`src/rtl/syn_lb_xtn_bridge_if.sv`:
```
// Bus bundle for the Avalon-MM to local-bus bridge.
// Holds the Avalon host side and the LB slave-port side.
// The bridge takes the slave modport: it is the Avalon slave and it drives the LB enables.
// The master modport is the environment: Avalon host plus LB register blocks.
interface syn_lb_xtn_bridge_if #(
   parameter int P_HST_ADDR_W = 20,
   parameter int P_DATA_W     = 32,
   parameter int P_LB_ADDR_W  = 16,
   parameter int P_NUM_CH     = 2
);
   // Avalon-MM host side
   logic                           av_read_ih;
   logic                           av_write_ih;
   logic [P_HST_ADDR_W-1:0]        av_addr_id;
   logic [P_DATA_W-1:0]            av_write_data_id;
   logic                           av_wait_req_oh;
   logic                           av_read_data_valid_oh;
   logic [P_DATA_W-1:0]            av_read_data_od;

   // Local-bus side, one enable/valid bit per channel
   logic [P_NUM_CH-1:0]            lb_rd_en_oh;
   logic [P_NUM_CH-1:0]            lb_wr_en_oh;
   logic [P_LB_ADDR_W-1:0]         lb_addr_od;
   logic [P_DATA_W-1:0]            lb_wr_data_od;
   logic [P_NUM_CH-1:0]            lb_rd_valid_id;
   logic [P_NUM_CH*P_DATA_W-1:0]   lb_rd_data_id;
   logic [P_NUM_CH-1:0]            lb_wr_valid_id;

   modport slave (
      input  av_read_ih, av_write_ih, av_addr_id, av_write_data_id,
      output av_wait_req_oh, av_read_data_valid_oh, av_read_data_od,
      output lb_rd_en_oh, lb_wr_en_oh, lb_addr_od, lb_wr_data_od,
      input  lb_rd_valid_id, lb_rd_data_id, lb_wr_valid_id
   );

   modport master (
      output av_read_ih, av_write_ih, av_addr_id, av_write_data_id,
      input  av_wait_req_oh, av_read_data_valid_oh, av_read_data_od,
      input  lb_rd_en_oh, lb_wr_en_oh, lb_addr_od, lb_wr_data_od,
      output lb_rd_valid_id, lb_rd_data_id, lb_wr_valid_id
   );
endinterface

```
`src/rtl/syn_lb_xtn_bridge.sv`:
```
// Single-clock Avalon-MM slave to multi-channel local-bus bridge.
// Host requests are queued in a small FIFO and executed one at a time.
// Each request goes to the LB port selected by the address channel field.
// A watchdog terminates transactions whose LB port never answers.
module syn_lb_xtn_bridge #(
   parameter int                  P_HST_ADDR_W = 20,
   parameter int                  P_DATA_W     = 32,
   parameter int                  P_LB_ADDR_W  = 16,
   parameter int                  P_NUM_CH     = 2,
   parameter int                  P_CH_SEL_W   = 1,
   parameter int                  P_FF_DEPTH   = 8,
   parameter int                  P_FF_PTR_W   = 3,
   parameter int                  P_TIMEOUT    = 255,
   parameter int                  P_TIMEOUT_W  = 8,
   parameter logic [P_DATA_W-1:0] P_ERR_DATA   = 32'hDEADBEEF
) (
   input  logic                  clk_ir,
   input  logic                  rst_il,
   syn_lb_xtn_bridge_if.slave    bus,
   output logic                  timeout_oh,
   output logic [15:0]           err_cnt_od
);

   // Channel-indexed views are padded to a power of two so any select value indexes safely.
   localparam int CH_SPAN  = 1 << P_CH_SEL_W;
   localparam int CH_LSB   = P_LB_ADDR_W + 2;
   localparam int ADDR_USE = CH_LSB + P_CH_SEL_W;
   localparam bit WDOG_EN  = (P_TIMEOUT != 0);
   localparam int TMO_LAST_I = (P_TIMEOUT > 0) ? P_TIMEOUT - 1 : 0;
   localparam logic [P_TIMEOUT_W-1:0] TMO_LAST = P_TIMEOUT_W'(TMO_LAST_I);
   localparam logic [P_FF_PTR_W:0]    FF_FULL  = (P_FF_PTR_W+1)'(P_FF_DEPTH);

   typedef struct packed {
      logic                    is_rd;
      logic [P_CH_SEL_W-1:0]   ch;
      logic [P_LB_ADDR_W-1:0]  addr;
      logic [P_DATA_W-1:0]     data;
   } req_t;

   typedef enum logic {ST_IDLE, ST_WAIT} state_t;

   // ---------------------------------------------------------------
   // Request FIFO
   // ---------------------------------------------------------------
   req_t                    fifo_mem [P_FF_DEPTH];
   logic [P_FF_PTR_W-1:0]   wr_ptr_reg;
   logic [P_FF_PTR_W-1:0]   rd_ptr_reg;
   logic [P_FF_PTR_W:0]     count_reg;
   logic                    ff_full;
   logic                    ff_empty;
   logic                    ff_push;
   logic                    ff_pop;
   req_t                    push_entry;
   req_t                    head;

   state_t                  state_reg, state_next;

   assign ff_full  = (count_reg == FF_FULL);
   assign ff_empty = (count_reg == '0);
   assign ff_push  = (bus.av_read_ih | bus.av_write_ih) & ~ff_full;
   assign ff_pop   = (state_reg == ST_IDLE) & ~ff_empty;

   // A simultaneous read+write strobe is queued as a read.
   assign push_entry.is_rd = bus.av_read_ih;
   assign push_entry.ch    = bus.av_addr_id[CH_LSB +: P_CH_SEL_W];
   assign push_entry.addr  = bus.av_addr_id[P_LB_ADDR_W+1:2];
   assign push_entry.data  = bus.av_write_data_id;

   // The head entry is captured straight into the LB output registers on pop.
   assign head = fifo_mem[rd_ptr_reg];

   // Byte-lane bits and anything above the channel field play no part in decode.
   logic unused_addr_lsbs;
   assign unused_addr_lsbs = ^bus.av_addr_id[1:0];
   generate
      if (P_HST_ADDR_W > ADDR_USE) begin : g_addr_msb
         logic unused_addr_msbs;
         assign unused_addr_msbs = ^bus.av_addr_id[P_HST_ADDR_W-1:ADDR_USE];
      end
   endgenerate

   // FIFO storage write; no reset so it maps onto RAM.
   always_ff @(posedge clk_ir) begin
      if (ff_push) begin
         fifo_mem[wr_ptr_reg] <= push_entry;
      end
   end

   // FIFO pointers and occupancy; push and pop together leave the count alone.
   always_ff @(posedge clk_ir) begin
      if (!rst_il) begin
         wr_ptr_reg <= '0;
         rd_ptr_reg <= '0;
         count_reg  <= '0;
      end else begin
         if (ff_push) wr_ptr_reg <= wr_ptr_reg + 1'b1;
         if (ff_pop)  rd_ptr_reg <= rd_ptr_reg + 1'b1;
         case ({ff_push, ff_pop})
            2'b10:   count_reg <= count_reg + 1'b1;
            2'b01:   count_reg <= count_reg - 1'b1;
            default: count_reg <= count_reg;
         endcase
      end
   end

   // ---------------------------------------------------------------
   // Per-channel response views
   // ---------------------------------------------------------------
   logic [P_DATA_W-1:0]  ch_rd_data [CH_SPAN];
   logic [CH_SPAN-1:0]   ch_rd_valid;
   logic [CH_SPAN-1:0]   ch_wr_valid;

   genvar gi;
   generate
      for (gi = 0; gi < CH_SPAN; gi++) begin : g_ch
         if (gi < P_NUM_CH) begin : g_real
            assign ch_rd_data[gi]  = bus.lb_rd_data_id[gi*P_DATA_W +: P_DATA_W];
            assign ch_rd_valid[gi] = bus.lb_rd_valid_id[gi];
            assign ch_wr_valid[gi] = bus.lb_wr_valid_id[gi];
         end else begin : g_pad
            assign ch_rd_data[gi]  = '0;
            assign ch_rd_valid[gi] = 1'b0;
            assign ch_wr_valid[gi] = 1'b0;
         end
      end
   endgenerate

   // ---------------------------------------------------------------
   // Transaction FSM and datapath
   // ---------------------------------------------------------------
   logic [P_NUM_CH-1:0]     rd_en_reg, rd_en_next;
   logic [P_NUM_CH-1:0]     wr_en_reg, wr_en_next;
   logic [P_LB_ADDR_W-1:0]  lb_addr_reg, lb_addr_next;
   logic [P_DATA_W-1:0]     lb_wr_data_reg, lb_wr_data_next;
   logic                    cur_is_rd_reg, cur_is_rd_next;
   logic [P_CH_SEL_W-1:0]   cur_ch_reg, cur_ch_next;
   logic [P_TIMEOUT_W-1:0]  timer_reg, timer_next;
   logic                    rd_valid_reg, rd_valid_next;
   logic [P_DATA_W-1:0]     rd_data_reg, rd_data_next;
   logic                    timeout_reg, timeout_next;
   logic [15:0]             err_cnt_reg, err_cnt_next;
   logic                    err_fire;

   // Next-state and output decode; only the active channel's valid is looked at.
   always_comb begin
      state_next      = state_reg;
      rd_en_next      = '0;
      wr_en_next      = '0;
      lb_addr_next    = lb_addr_reg;
      lb_wr_data_next = lb_wr_data_reg;
      cur_is_rd_next  = cur_is_rd_reg;
      cur_ch_next     = cur_ch_reg;
      timer_next      = timer_reg;
      rd_valid_next   = 1'b0;
      rd_data_next    = rd_data_reg;
      timeout_next    = 1'b0;
      err_cnt_next    = err_cnt_reg;
      err_fire        = 1'b0;

      case (state_reg)
         ST_IDLE: begin
            if (!ff_empty) begin
               lb_addr_next    = head.addr;
               lb_wr_data_next = head.data;
               cur_is_rd_next  = head.is_rd;
               cur_ch_next     = head.ch;
               timer_next      = '0;
               if (int'(head.ch) < P_NUM_CH) begin
                  if (head.is_rd) rd_en_next = P_NUM_CH'(1) << head.ch;
                  else            wr_en_next = P_NUM_CH'(1) << head.ch;
                  state_next = ST_WAIT;
               end else begin
                  // Nonexistent port: finish at once as an error, no enable.
                  err_fire      = 1'b1;
                  rd_valid_next = head.is_rd;
                  if (head.is_rd) rd_data_next = P_ERR_DATA;
               end
            end
         end
         ST_WAIT: begin
            if (cur_is_rd_reg && ch_rd_valid[cur_ch_reg]) begin
               rd_valid_next = 1'b1;
               rd_data_next  = ch_rd_data[cur_ch_reg];
               state_next    = ST_IDLE;
            end else if (!cur_is_rd_reg && ch_wr_valid[cur_ch_reg]) begin
               state_next = ST_IDLE;
            end else if (WDOG_EN && (timer_reg == TMO_LAST)) begin
               err_fire      = 1'b1;
               rd_valid_next = cur_is_rd_reg;
               if (cur_is_rd_reg) rd_data_next = P_ERR_DATA;
               state_next    = ST_IDLE;
            end else if (WDOG_EN) begin
               timer_next = timer_reg + 1'b1;
            end
         end
         default: state_next = ST_IDLE;
      endcase

      if (err_fire) begin
         timeout_next = 1'b1;
         if (err_cnt_reg != 16'hFFFF) err_cnt_next = err_cnt_reg + 16'd1;
      end
   end

   // State and output registers; reset drops any in-flight transaction.
   always_ff @(posedge clk_ir) begin
      if (!rst_il) begin
         state_reg      <= ST_IDLE;
         rd_en_reg      <= '0;
         wr_en_reg      <= '0;
         lb_addr_reg    <= '0;
         lb_wr_data_reg <= '0;
         cur_is_rd_reg  <= 1'b0;
         cur_ch_reg     <= '0;
         timer_reg      <= '0;
         rd_valid_reg   <= 1'b0;
         rd_data_reg    <= '0;
         timeout_reg    <= 1'b0;
         err_cnt_reg    <= '0;
      end else begin
         state_reg      <= state_next;
         rd_en_reg      <= rd_en_next;
         wr_en_reg      <= wr_en_next;
         lb_addr_reg    <= lb_addr_next;
         lb_wr_data_reg <= lb_wr_data_next;
         cur_is_rd_reg  <= cur_is_rd_next;
         cur_ch_reg     <= cur_ch_next;
         timer_reg      <= timer_next;
         rd_valid_reg   <= rd_valid_next;
         rd_data_reg    <= rd_data_next;
         timeout_reg    <= timeout_next;
         err_cnt_reg    <= err_cnt_next;
      end
   end

   assign bus.av_wait_req_oh        = ff_full;
   assign bus.av_read_data_valid_oh = rd_valid_reg;
   assign bus.av_read_data_od       = rd_data_reg;
   assign bus.lb_rd_en_oh           = rd_en_reg;
   assign bus.lb_wr_en_oh           = wr_en_reg;
   assign bus.lb_addr_od            = lb_addr_reg;
   assign bus.lb_wr_data_od         = lb_wr_data_reg;
   assign timeout_oh                = timeout_reg;
   assign err_cnt_od                = err_cnt_reg;

endmodule

```
`src/flat_wrapper.sv`:
```
// flat-port wrapper written by rule: the top's interface ports become plain ports
module syn_lb_xtn_bridge_flat 
#(
   parameter int                  P_HST_ADDR_W = 20,
   parameter int                  P_DATA_W     = 32,
   parameter int                  P_LB_ADDR_W  = 16,
   parameter int                  P_NUM_CH     = 2,
   parameter int                  P_CH_SEL_W   = 1,
   parameter int                  P_FF_DEPTH   = 8,
   parameter int                  P_FF_PTR_W   = 3,
   parameter int                  P_TIMEOUT    = 255,
   parameter int                  P_TIMEOUT_W  = 8,
   parameter logic [P_DATA_W-1:0] P_ERR_DATA   = 32'hDEADBEEF
)
  (clk_ir, rst_il, timeout_oh, err_cnt_od, bus_av_read_ih, bus_av_write_ih, bus_av_addr_id, bus_av_write_data_id, bus_av_wait_req_oh, bus_av_read_data_valid_oh, bus_av_read_data_od, bus_lb_rd_en_oh, bus_lb_wr_en_oh, bus_lb_addr_od, bus_lb_wr_data_od, bus_lb_rd_valid_id, bus_lb_rd_data_id, bus_lb_wr_valid_id);
  syn_lb_xtn_bridge_if #(.P_HST_ADDR_W(P_HST_ADDR_W), .P_DATA_W(P_DATA_W), .P_LB_ADDR_W(P_LB_ADDR_W), .P_NUM_CH(P_NUM_CH)) bus_i ();
  input  logic clk_ir;
  input  logic rst_il;
  output logic timeout_oh;
  output logic [15:0] err_cnt_od;
  input wire logic [$bits(bus_i.av_read_ih)-1:0] bus_av_read_ih;
  input wire logic [$bits(bus_i.av_write_ih)-1:0] bus_av_write_ih;
  input wire logic [$bits(bus_i.av_addr_id)-1:0] bus_av_addr_id;
  input wire logic [$bits(bus_i.av_write_data_id)-1:0] bus_av_write_data_id;
  output wire logic [$bits(bus_i.av_wait_req_oh)-1:0] bus_av_wait_req_oh;
  output wire logic [$bits(bus_i.av_read_data_valid_oh)-1:0] bus_av_read_data_valid_oh;
  output wire logic [$bits(bus_i.av_read_data_od)-1:0] bus_av_read_data_od;
  output wire logic [$bits(bus_i.lb_rd_en_oh)-1:0] bus_lb_rd_en_oh;
  output wire logic [$bits(bus_i.lb_wr_en_oh)-1:0] bus_lb_wr_en_oh;
  output wire logic [$bits(bus_i.lb_addr_od)-1:0] bus_lb_addr_od;
  output wire logic [$bits(bus_i.lb_wr_data_od)-1:0] bus_lb_wr_data_od;
  input wire logic [$bits(bus_i.lb_rd_valid_id)-1:0] bus_lb_rd_valid_id;
  input wire logic [$bits(bus_i.lb_rd_data_id)-1:0] bus_lb_rd_data_id;
  input wire logic [$bits(bus_i.lb_wr_valid_id)-1:0] bus_lb_wr_valid_id;
  assign bus_i.av_read_ih = bus_av_read_ih;
  assign bus_i.av_write_ih = bus_av_write_ih;
  assign bus_i.av_addr_id = bus_av_addr_id;
  assign bus_i.av_write_data_id = bus_av_write_data_id;
  assign bus_av_wait_req_oh = bus_i.av_wait_req_oh;
  assign bus_av_read_data_valid_oh = bus_i.av_read_data_valid_oh;
  assign bus_av_read_data_od = bus_i.av_read_data_od;
  assign bus_lb_rd_en_oh = bus_i.lb_rd_en_oh;
  assign bus_lb_wr_en_oh = bus_i.lb_wr_en_oh;
  assign bus_lb_addr_od = bus_i.lb_addr_od;
  assign bus_lb_wr_data_od = bus_i.lb_wr_data_od;
  assign bus_i.lb_rd_valid_id = bus_lb_rd_valid_id;
  assign bus_i.lb_rd_data_id = bus_lb_rd_data_id;
  assign bus_i.lb_wr_valid_id = bus_lb_wr_valid_id;
  syn_lb_xtn_bridge #(.P_HST_ADDR_W(P_HST_ADDR_W), .P_DATA_W(P_DATA_W), .P_LB_ADDR_W(P_LB_ADDR_W), .P_NUM_CH(P_NUM_CH), .P_CH_SEL_W(P_CH_SEL_W), .P_FF_DEPTH(P_FF_DEPTH), .P_FF_PTR_W(P_FF_PTR_W), .P_TIMEOUT(P_TIMEOUT), .P_TIMEOUT_W(P_TIMEOUT_W), .P_ERR_DATA(P_ERR_DATA)) u_core (.clk_ir(clk_ir), .rst_il(rst_il), .bus(bus_i), .timeout_oh(timeout_oh), .err_cnt_od(err_cnt_od));
endmodule
```
`config.mk`:
```
export PLATFORM = ihp-sg13g2
export DESIGN_NAME = syn_lb_xtn_bridge_flat
export DESIGN_NICKNAME = d
export VERILOG_FILES = /design/src/rtl/syn_lb_xtn_bridge_if.sv /design/src/rtl/syn_lb_xtn_bridge.sv /design/src/flat_wrapper.sv
export SDC_FILE = /design/constraint.sdc
export NUM_CORES = 1
export LEC_CHECK = 0
export BUFFER_PORTS_ARGS = -buffer_cell sg13g2_buf_2
export CAP_MARGIN = 20
export CORE_MARGIN = 20
export CORE_UTILIZATION = 45
export CTS_BUF_LIST = sg13g2_buf_4
export DETAILED_ROUTE_END_ITERATION = 8
export SKIP_LAST_GASP = 1
export SLEW_MARGIN = 30
export SYNTH_ARGS = -nofsm -noshare
export SYNTH_HDL_FRONTEND = slang
export SYNTH_SLANG_ARGS = --single-unit
```
`constraint.sdc`:
```
create_clock -name clk_ir -period 1.8 [get_ports clk_ir]
set_input_delay 0.54 -clock clk_ir [delete_from_list [all_inputs] [get_ports clk_ir]]
set_output_delay 0.54 -clock clk_ir [all_outputs]
set_load 0.05 [all_outputs]
```
Word level (Yosys, flattened, before mapping)
Memories as Yosys holds them, arrays and structs flattened. A register that Yosys moved wholly into a read port is not among the register bits.
Cells that the tools add are included.
Word-level totals
  register bits after elaboration: 123
  memory bits (writable): 400
  input bits: 124
  output and inout bits: 103
  word-level logic and storage cells: 92
  memories: 1
Cells by class
  add/subtract/negate cells: 6
  order comparisons: 2
  equal/unequal tests: 10
  shift-type cells: 1
  muxes and demuxes: 34
  bitwise operators: 9
  reduce and logical (&&, ||, !) cells: 14
Memory list
  u_core.fifo_mem: words 8, bits a word 50, rd ports 1, clocked after Yosys merged registers in 1, write ports 1, RTL line syn_lb_xtn_bridge.sv:45  | req_t fifo_mem [P_FF_DEPTH];
Operator list (count)
  two-way mux 32 bit: 7
  two-way mux 8 bit: 4
  two-way mux 1 bit: 18
  adder 16 x 1 -> 16 bit, second input constant: 1
  inequality test 16 bit, second input constant: 1
  one-hot mux 8 bit (2 select lines): 1
  adder 8 x 1 -> 8 bit, second input constant: 1
  == test 8 bit, second input constant: 1
  inequality test 2 bit, second input constant: 4
  one-hot mux 4 bit (2 select lines): 1
  AND reduction 4 bit: 2
  OR reduction 4 bit: 2
  adder 3 x 1 -> 3 bit, second input constant: 2
  two-way mux 3 bit: 2
  AND reduction 2 bit: 3
  nonzero test 2 bit: 3
  NOT 1 bit: 5
  adder 4 x 1 -> 4 bit, second input constant: 1
  == test 4 bit, second input constant: 1
  zero test 4 bit: 1
  subtractor 4 x 1 -> 4 bit, second input constant: 1
  AND 1 bit: 2
  == test 2 x 1 -> 1 bit, second input constant: 1
  == test 2 bit, second input constant: 1
  other kinds (9): 10

Longest topological paths before layout
Gate-level depths: netlist of run 1.
  depth in word-level cells: 7
  depth in mapped cells: 9
  depth with buffers taken out: 5

Worst setup path before layout of run 1
OpenSTA, ideal clock, no wires.
  path kind: input to register
  from: input bus_lb_wr_valid_id[0]
  to: register u_core.err_cnt_reg[3], in the netlist u_core.err_cnt_od[3]
  library setup time: 0.118 ns
  arrival time: 1.422 ns
  data required time: 1.682 ns
  path slack: 0.260 ns
  stages: 7
  buffers on the path: 2
  cell sequence: mux2_1 or3_1 buf_8 a221oi_1 buf_4 nand4_1 mux2_1
On the way
  cells in the longest elaborated chain, start to end: 7
RTL lines
  from (decl): RTL line flat_wrapper.sv:34  | input wire logic [$bits(bus_i.lb_wr_valid_id)-1:0] bus_lb_wr_valid_id;
  two-way mux 1 bit (not written as such) (2 in series): RTL line syn_lb_xtn_bridge.sv:185  | end else if (!cur_is_rd_reg && ch_wr_valid[cur_ch_reg]) begin
  logical AND 1 bit: RTL line syn_lb_xtn_bridge.sv:185
  two-way mux 1 bit: RTL line syn_lb_xtn_bridge.sv:185
  two-way mux 1 bit: RTL line syn_lb_xtn_bridge.sv:181  | if (cur_is_rd_reg && ch_rd_valid[cur_ch_reg]) begin
  two-way mux 1 bit: RTL line syn_lb_xtn_bridge.sv:160  | case (state_reg)
  AND reduction 2 bit (no source line)
  to (signal assigned): RTL line syn_lb_xtn_bridge.sv:232  | err_cnt_reg <= err_cnt_next;
  to (decl): RTL line syn_lb_xtn_bridge.sv:141  | logic [15:0] err_cnt_reg, err_cnt_next;
Every way passes these cells. The select of a mux whose other input is x is not followed.
A chain may end at the register's enable or synchronous reset.

Worst setup path after layout of run 1
  from: register u_core.count_reg[1]
  to: output bus_av_wait_req_oh
On the way
  cells in the longest elaborated chain, start to end: 1
RTL lines
  from (decl): RTL line syn_lb_xtn_bridge.sv:48  | logic [P_FF_PTR_W:0] count_reg;
  from (signal assigned): RTL line syn_lb_xtn_bridge.sv:99  | 2'b10: count_reg <= count_reg + 1'b1;
  from (signal assigned): RTL line syn_lb_xtn_bridge.sv:100  | 2'b01: count_reg <= count_reg - 1'b1;
  from (signal assigned): RTL line syn_lb_xtn_bridge.sv:101  | default: count_reg <= count_reg;
  == test 4 bit: RTL line syn_lb_xtn_bridge.sv:58  | assign ff_full = (count_reg == FF_FULL);
  to (decl): RTL line flat_wrapper.sv:25  | output wire logic [$bits(bus_i.av_wait_req_oh)-1:0] bus_av_wait_req_oh;
Every way passes these cells.

==> results of run 1 <==
## cells by family after synthesis
logic type                count (synthesis)
and+or+nand+nor                         254
other                                     1
xor gates and xnor gates                 13
DFF                                     526
muxes                                   513
buffers and inverters                   236
AOI/OAI and AO/OA                       267
## final cells by class
class / count / area share (%)
inverter: 17 / 0.1798
sequential: 526 / 49.11
clock buffer: 113 / 3.125
clock inverter: 67 / 0.7710
tie: 526 / 7.274
timing repair buffer: 444 / 8.339
multi-input combinational: 1047 / 31.20
## synth_stat cells (5+ instances only)
| cell | n |
|---|---|
| dfrbpq_1 | 526 |
| mux2_1 | 412 |
| a21oi_1 | 144 |
| buf_1 | 105 |
| mux4_1 | 101 |
| o21ai_1 | 91 |
| nor2b_1 | 58 |
| buf_4 | 45 |
| nand2_1 | 43 |
| buf_8 | 39 |
| nor2_1 | 34 |
| buf_2 | 29 |
| nand2b_1 | 29 |
| nand3_1 | 25 |
| a21o_1 | 24 |
| inv_1 | 16 |
| nand4_1 | 16 |
| and2_1 | 15 |
| xnor2_1 | 11 |
| a221oi_1 | 7 |
| and4_1 | 6 |
| nor3_1 | 6 |
| or2_1 | 5 |
## how the worst min path moves through the flow
stage / start / to / cells past startpoint
floorplan: u_core.fifo_mem[4][0] / u_core.fifo_mem[4][0] / 1
global placement: u_core.bus.av_read_data_od[22] / u_core.bus.av_read_data_od[22] / 2
detailed placement: u_core.bus.av_read_data_od[31] / u_core.bus.av_read_data_od[31] / 2
CTS: bus_lb_rd_data_id[49] / u_core.bus.av_read_data_od[17] / 3
global route: bus_av_write_data_id[26] / u_core.fifo_mem[2][26] / 2
finish: bus_lb_rd_data_id[54] / u_core.bus.av_read_data_od[22] / 3
## power by group through the flow
stage / registers (mW) / clock network [mW] / logic (mW)
CTS: 21.4 / 5.45 / 6.73
global route: 21.6 / 5.96 / 7.35
global placement: 21.5 / 0 / 6.57
detailed placement: 21.6 / 0 / 6.67
floorplan: 21.7 / 0 / 4.55
finish: 21.4 / 5.34 / 6.70
## layer usage
metal / vias up / share of wire [%] / GRT usage (%)
Metal2: 6849 / 50 / 18.16
Metal1: 8279 / - / -
Metal3: 106 / 49 / 14.53
Metal4: 4 / 0.57 / 0
Metal5: - / 0.020 / 0
## critical path, cell delays in order, from the launching register on
cell and delay [ns]:
dfrbpq_2 0.22, nor3_2 0.13, and2_2 0.16, buf_8 0.10
## what timing repair did
| item | CTS | global route |
|---|---|---|
| endpoints found under the hold margin | 0 | 0 |
| hold buffers | 0 | 0 |
| gates resized for setup | 3 | 3 |
| pin swaps | 0 | 1 |
| setup buffers | 0 | 8 |
| endpoints found under the setup margin | 1 | 1 |
## through the flow
step / util (%) / hold slack, ns / TNS (ns)
after detailed placement: 51.52 / 0.2855 / -0.5818
final: 53.69 / 0.2431 / 0
after CTS: 53.62 / 0.1843 / 0
after global routing: 53.69 / 0.1454 / -0.001488
after floorplan: - / 0.2987 / 0
after global placement: 51.51 / 0.2784 / 0
==> run metrics, run 1 <==
status complete, but fails checks; failing checks fanout limit; main combinational cell family by area after synthesis multiplexers; number of CTS-inserted buffers 113; Seq. cell area 25770 sq um; CP Capture Type output port; most common cell after layout, fill and taps aside tiehi; Most flops, register u_core.fifo_mem; Crit Path Class reg2out; pins over their fanout limit 1; DIE HEIGHT ~360 um; Sink Count 526; Final Cycle Share 92.74%; Tapcells 0; clock buffer depth 3; cell count after synthesis 1810; Psw 7.366 mW; Crit path required time ~1.3 ns; leakage power roughly 3100 nW; RD Place Congestion ~0.57; Yosys Warn Count 1; Power Density 637.0 nW/um^2; nets 2799; peak supply drop 8033 uV; initial core utilization 45.92%; combinational share of power approximately a fifth; xor/xnor share of the synthesized area less than 1%; largest fanout on the critical path 7; Worst-Margin Slew 0.4574 ns; CP arrival 1.13 ns; largest area contributor in the netlist dfrbpq_1; multiplexer share of the synthesized area 25.23%; sw frac 22.03%; DRC violation total after the first TritonRoute iteration 483; IO buf count about 220; largest net degree at the start of global routing 17; FILL cells approximately 5200; IO Count 227; max reg flops 400; WL Metal2 roughly 40000 um; WL/cell ~29 um; post-synthesis sequential area ratio between 50 and 60%; initial antenna violation count 1; vias in the first global route 16880; PnR worst setup slack 0.1307 ns; Placed Cells 2552; fin. max-slew vios 0; slew margin rel. 81.76%; Post-DRT Antenna Nets 0; Core Footprint 97750 sq um; Metal4 WL about 450 um; area used by multi-input combinational logic 16380 sq um; drc violations 0; Total Wirelength between 70000 and 80000 um; crit path launch type register; Clk network pwr share 16.0%; TritonCTS clock tree done; Synth area leaders dfrbpq_1, mux2_1, mux4_1; pre-CTS WS -0.02961 ns; Final Non-Filler Cells ~2700; post-synthesis simple-gate area fraction 5.150%; Avg Cell Area, Syn between 20 and 25 sq um; FMAX 599.1 MHz; Die Wd 355.8 um; reg-to-reg slack, setup 0.29 ns; die area 126600 sq um; minimum clock period 1.669 ns; Area Overhead vs Synth 16.92%; clock skew 0.03000 ns; Ant. Diodes 0; Skew-Pair Late Insertion Delay 0.54 ns; Post-Syn Area between 40000 and 50000 sq um; H-tree levels 4; vias 15240; root buf cell buf_4; Metal3 wire length 39220 um; share of cells above drive strength 1 16.86%; Fin. Hold Viols 0; first-pass GRT wire length 121100 um; library cells used by synthesis 37; Compound-Gate Fraction of Synth Area 5.679%; clock transition at the registers of the reported paths 0.05 ns; FF+latch count, synth between 500 and 600; FF-to-FF path depth 6; row count 82; vias per inst 5.561; end of the critical path bus_av_wait_req_oh; Reg2Reg Capture Point u_core.err_cnt_od[3]; drt pass-1 iters 4; Tot Pwr roughly 33 mW; worst hold path class in2reg; Worst R2R Start u_core.cur_is_rd_reg; Critical path origin u_core.count_reg[1]; commonest cells after routing, fill and taps aside tiehi, dfrbpq_1, mux2_1; Top FF cell, synth dfrbpq_1; GR Util All Layers under 10%; Final Setup Violations 0; P_int 26.06 mW; maxcap violations 0; portion of total power attributed to sequential cells around 64%; placed wire-length estimate 60280 um; Placed Area about 50000 sq um; top-area cell type share of the netlist area 57.41%; final non-filler cell area 52480 sq um; total grt overflow 0
(Power assumes the default switching activity.)
==> run 2: changes to the inputs <==
--- a/config.mk
+++ b/config.mk
@@ -11,6 +11,7 @@
 export CORE_UTILIZATION = 45
 export CTS_BUF_LIST = sg13g2_buf_4
 export DETAILED_ROUTE_END_ITERATION = 8
+export PLACE_DENSITY_LB_ADDON = 0.3
 export SKIP_LAST_GASP = 1
 export SLEW_MARGIN = 30
 export SYNTH_ARGS = -nofsm -noshare
==> run metrics, run 2 (synthesis gave the netlist of run 1 again) <==
vias per inst 5.586 (was 5.561); initial core utilization 45.92% (unchanged); clock skew 0.02005 ns (was 0.03000 ns); global route hottest layer Metal2 (unchanged); CP Capture Type output port (unchanged); fin. max-slew vios 0 (unchanged); failing checks fanout limit (unchanged); FMAX 615.6 MHz (was 599.1 MHz); Core Footprint 97750 sq um (unchanged); RD Place Congestion 0.5734 (was 0.5700); Metal2 Usage GRT 17.99% (was 18.16%); Tot Pwr 33.27 mW (was 33.43 mW); CP arrival 1.08 ns (was 1.13 ns); DIE HEIGHT 355.8 um (unchanged); slew margin rel. 87.77% (was 81.76%); Total Wirelength 78740 um (was 79400 um); vias in the first global route 16750 (was 16880); Sink Count 526 (unchanged); clock buffer depth 3 (unchanged); largest fanout on the critical path 6 (was 7); die area 126600 sq um (unchanged); Worst-Margin Slew 0.3067 ns (was 0.4574 ns); Tapcells 0 (unchanged); largest net degree at the start of global routing 17 (unchanged); Crit path required time 1.26 ns (about the same); first-pass GRT wire length 120300 um (was 121100 um); TritonCTS clock tree done (unchanged); GR Layer Usage Metal3 14.38% (was 14.53%); Power Density 637.2 nW/um^2 (was 637.0 nW/um^2); root buf cell buf_4 (unchanged); Final Cycle Share 90.24% (was 92.74%); Metal4 GRT Util 0% (unchanged); minimum clock period 1.624 ns (was 1.669 ns); peak supply drop 16170 uV (was 8033 uV); clock transition at the registers of the reported paths 0.05 ns (about the same); worst hold path class in2reg (unchanged); vias 15180 (was 15240); max reg flops 400 (unchanged); status complete, but fails checks (unchanged); total grt overflow 0 (unchanged); DRC violation total after the first TritonRoute iteration 580 (was 483); Ant. Diodes 0 (unchanged); WL/cell 28.98 um (about the same); IO buf count 223 (unchanged); H-tree levels 4 (unchanged); initial antenna violation count 1 (unchanged); share of cells above drive strength 1 16.49% (was 16.86%); most common cell after layout, fill and taps aside tiehi (unchanged); maxcap violations 0 (unchanged); Crit Path Class reg2out (unchanged); placed wire-length estimate 59600 um (was 60280 um); IO Count 227 (unchanged); nets 2788 (was 2799); row count 82 (unchanged); leakage power 3146 nW (was 3125 nW); GR Util All Layers 8.016% (was 8.098%); pins over their fanout limit 1 (unchanged); Area Overhead vs Synth 16.33% (was 16.92%); drc violations 0 (unchanged); Most flops, register u_core.fifo_mem (unchanged); Die Wd 355.8 um (unchanged); Skew-Pair Late Insertion Delay 0.52 ns (was 0.54 ns); Final Setup Violations 0 (unchanged); Final Core Density 53.42% (was 53.69%); crit path launch type register (unchanged); number of CTS-inserted buffers 113 (unchanged); hold_buf cts 0 (unchanged); Fin. Hold Viols 0 (unchanged); drt pass-1 iters 4 (unchanged); Post-DRT Antenna Nets 0 (unchanged); commonest cells after routing, fill and taps aside tiehi, dfrbpq_1, mux2_1 (unchanged)
run 2: changes by cell type in the layout (fill, tap and decap cells not counted):
| cell | delta |
|---|---|
| and2_2 | -1 |
| inv_1 | -7 |
| buf_4 | -1 |
| and2_1 | +1 |
| buf_8 | -6 |
| buf_1 | -3 |
| inv_2 | -4 |
| inv_4 | -1 |
| buf_2 | -1 |
run 2: repair_timing:
action | CTS | global route
endpoints found under the setup margin | 0 | 1
setup buffers | 0 | 5
resized for setup | 0 | 5
run 2: layer usage:
| layer | routed length [um] | vias to the layer above |
|---|---|---|
| Metal5 | 14 | - |
| Metal1 | - | 8238 |
| Metal3 | 39010 | 135 |
| Metal4 | 823 | 2 |
| Metal2 | 38890 | 6801 |
run 2: through the flow:
| stage | cells | area, sq um | setup TNS [ns] | hold WS [ns] | worst slack (ns) |
|---|---|---|---|---|---|
| 6_report | 2717 | 52210 | 0 | 0.2549 | 0.1756 |
| 5_1_grt | 2717 | 52210 | -0.0006967 | 0.1416 | -0.0006967 |
| 4_1_cts | 2712 | 52160 | 0 | 0.1900 | 0.006542 |
| 3_5_place_dp | 2544 | 50190 | -1.579 | 0.2827 | -0.04536 |
| 3_3_place_gp | 2544 | 50190 | -0.3360 | 0.2782 | -0.02634 |
| 2_1_floorplan | 2335 | 48700 | 0 | 0.2987 | 0.2603 |
run 2: cell type report:
cell class | count | area, sq um
clock inverters | 55 | 326.6
tie cells | 526 | 3817
clock buffers | 113 | 1640
multi-input cells | 1047 | 16370
fillers | 5182 | 45530
repair buffers | 433 | 4189
flip-flops and latches | 526 | 25770
inverters | 17 | 94.35
run 2: worst paths after layout:
path	cells past startpoint	end	slack, ns	start
max	3	bus_av_wait_req_oh	0.18	u_core.count_reg[0]
min	3	u_core.bus.av_read_data_od[29]	0.25	bus_lb_rd_data_id[61]
max reg2reg	6	u_core.err_cnt_od[3]	0.31	u_core.cur_is_rd_reg
min reg2reg	2	u_core.bus.av_read_data_od[24]	0.29	u_core.bus.av_read_data_od[24]
run 2: where the power goes:
part           internal [mW]  switching [mW]
Clock                   2.41            2.81
Combinational           3.37            3.26
Sequential              20.2            1.17
run 2: critical path: stages, from the launching register on:
cell,delay (ns)
dfrbpq_2,0.22
nor3_2,0.12
and2_1,0.14
buf_8,0.10
==> run 3: changes to the inputs <==
==> constraint.sdc (replaced) <==
create_clock -name clk_ir -period 1.85 [get_ports clk_ir]
set_input_delay 0.555 -clock clk_ir [delete_from_list [all_inputs] [get_ports clk_ir]]
set_output_delay 0.555 -clock clk_ir [all_outputs]
set_load 0.05 [all_outputs]
==> run metrics, run 3 (synthesis gave the netlist of run 1 again) <==
leakage power 3171 nW (was 3146 nW); TritonCTS clock tree done (unchanged); IO buf count 223 (unchanged); clock buffer depth 3 (unchanged); vias per inst 5.639 (was 5.586); Tapcells 0 (unchanged); clock skew 0.02381 ns (was 0.02005 ns); Placed Area 50050 sq um (was 50190 sq um); Power Density 622.3 nW/um^2 (was 637.2 nW/um^2); DRC violation total after the first TritonRoute iteration 554 (was 580); nets 2786 (was 2788); Fin. Hold Viols 0 (unchanged); IO Count 227 (unchanged); crit path launch type register (unchanged); H-tree levels 4 (unchanged); Ant. Diodes 0 (unchanged); Final Hold Slack 0.2532 ns (was 0.2549 ns); Post-DRT Antenna Nets 0 (unchanged); Worst-Margin Slew 0.3005 ns (was 0.3067 ns); number of CTS-inserted buffers 113 (unchanged); GR Util All Layers 8.074% (was 8.016%); PnR worst setup slack 0.1461 ns (was 0.1756 ns); Sink Count 526 (unchanged); Total Wirelength 79560 um (was 78740 um); largest net degree at the start of global routing 17 (unchanged); initial core utilization 45.92% (unchanged); row count 82 (unchanged); CP Capture Type output port (unchanged); FMAX around 590 MHz; pins over their fanout limit 1 (unchanged); FILL cells 5134 (was 5182); share of cells above drive strength 1 16.53% (was 16.49%); CP arrival 1.15 ns (was 1.08 ns); clock transition at the registers of the reported paths 0.05 ns (about the same); fin. max-slew vios 0 (unchanged); Most flops, register u_core.fifo_mem (unchanged); Tot Pwr 32.38 mW (was 33.27 mW); most common cell after layout, fill and taps aside tiehi (unchanged); WL/cell 29.35 um (was 28.98 um); crit path buf inv count 1 (unchanged); DIE HEIGHT 355.8 um (unchanged); Final Core Density 53.22% (was 53.42%); Worst path max stage delay 0.24 ns (was 0.22 ns); peak supply drop 10980 uV (was 16170 uV); Metal3 wire length 39620 um (was 39010 um); Metal4 WL 582 um (was 823 um); largest fanout on the critical path 7 (was 6); drt pass-1 iters 5 (was 4); RD Place Congestion 0.5761 (was 0.5734); status complete, but fails checks (unchanged); minimum clock period 1.704 ns; max reg flops 400 (unchanged); placed wire-length estimate 60340 um (was 59600 um); failing checks fanout limit (unchanged); slew margin rel. 88.02% (was 87.77%); final non-filler cell area 52020 sq um (was 52210 sq um); total grt overflow 0 (unchanged); maxcap violations 0 (unchanged); Die Wd 355.8 um (unchanged); first-pass GRT wire length 121400 um (was 120300 um); Area Overhead vs Synth 15.90% (was 16.33%); die area 126600 sq um (unchanged); Skew-Pair Late Insertion Delay 0.53 ns (was 0.52 ns); initial antenna violation count 1 (unchanged); Final Setup Violations 0 (unchanged); worst hold path class in2reg (unchanged); Final Cycle Share 92.10%; drc violations 0 (unchanged); vias in the first global route 16860 (was 16750); RSZ-0062 raised after global routing no; cell family with most CP delay simple AND/OR/NAND/NOR gates (unchanged); Crit path required time 1.29 ns (was 1.26 ns); WL Metal2 39350 um (was 38890 um); root buf cell buf_4 (unchanged); Core Footprint 97750 sq um (unchanged); Crit Path Class reg2out (unchanged); pre-CTS WS -0.006087 ns (was -0.04536 ns); CP Cell Sequence nor3_2 > and2_1 > buf_4 (was nor3_2 > and2_1 > buf_8); CP max-delay cell dfrbpq_2 (unchanged); vias 15290 (was 15180); commonest cells after routing, fill and taps aside tiehi, dfrbpq_1, mux2_1 (unchanged)
## run 3: changes by cell type in the layout (fill, tap and decap cells not counted), moves of 2 or more
cell / previous run / this run
buf_8: 17 / 8
buf_2: 256 / 270
buf_4: 155 / 149
inv_1: 60 / 54
inv_4: 2 / 4
## run 3: cell type report
class	instances	area, sq um	area share (%)
clock buffers	113	1640	3.153
clock inverters	51	315.7	0.6069
inverters	17	94.35	0.1814
multi-input cells	1047	16370	31.47
flip-flops and latches	526	25770	49.54
tie cells	526	3817	7.338
repair buffers	431	4010	7.708
## run 3: final timing paths
check,startpoint,end,slack [ns],cells past startpoint
max,u_core.count_reg[1],bus_av_wait_req_oh,0.15,3
min reg2reg,u_core.bus.av_read_data_od[17],u_core.bus.av_read_data_od[17],0.29,2
max reg2reg,u_core.count_reg[2],u_core.fifo_mem[2][37],0.30,9
min,bus_lb_rd_data_id[46],u_core.bus.av_read_data_od[14],0.25,3
## run 3: what timing repair did
item / 4_1_cts / 5_1_grt
setup endpoints to repair: 0 / 1
hold buffers: 0 / 0
resized for setup: 0 / 3
setup buffers: 0 / 1
## run 3: where the power goes
| part | total, mW | internal (mW) | switching (mW) |
|---|---|---|---|
| sequential | 20.8 | 19.7 | 1.15 |
| combinational | 6.39 | 3.23 | 3.15 |
| clock | 5.15 | 2.35 | 2.80 |
## run 3: layer usage
metal | part of all wire [%] | up-vias | GRT usage, %
Metal1 | - | 8213 | -
Metal3 | 50 | 128 | 14.51
Metal2 | 49 | 6945 | 18.08
Metal4 | 0.73 | 2 | 0
Metal5 | 0.018 | - | 0
## run 3: tightest hold or removal path, stage by stage
cell and delay [ns]:
buf_2 0.06, a21oi_1 0.08, o21ai_1 0.06
## run 3: through the flow
stage | TNS [ns] | instances
2_1_floorplan | 0 | 2335
3_3_place_gp | 0 | 2546
3_5_place_dp | -0.009319 | 2546
4_1_cts | 0 | 2710
5_1_grt | 0 | 2711
6_report | 0 | 2711
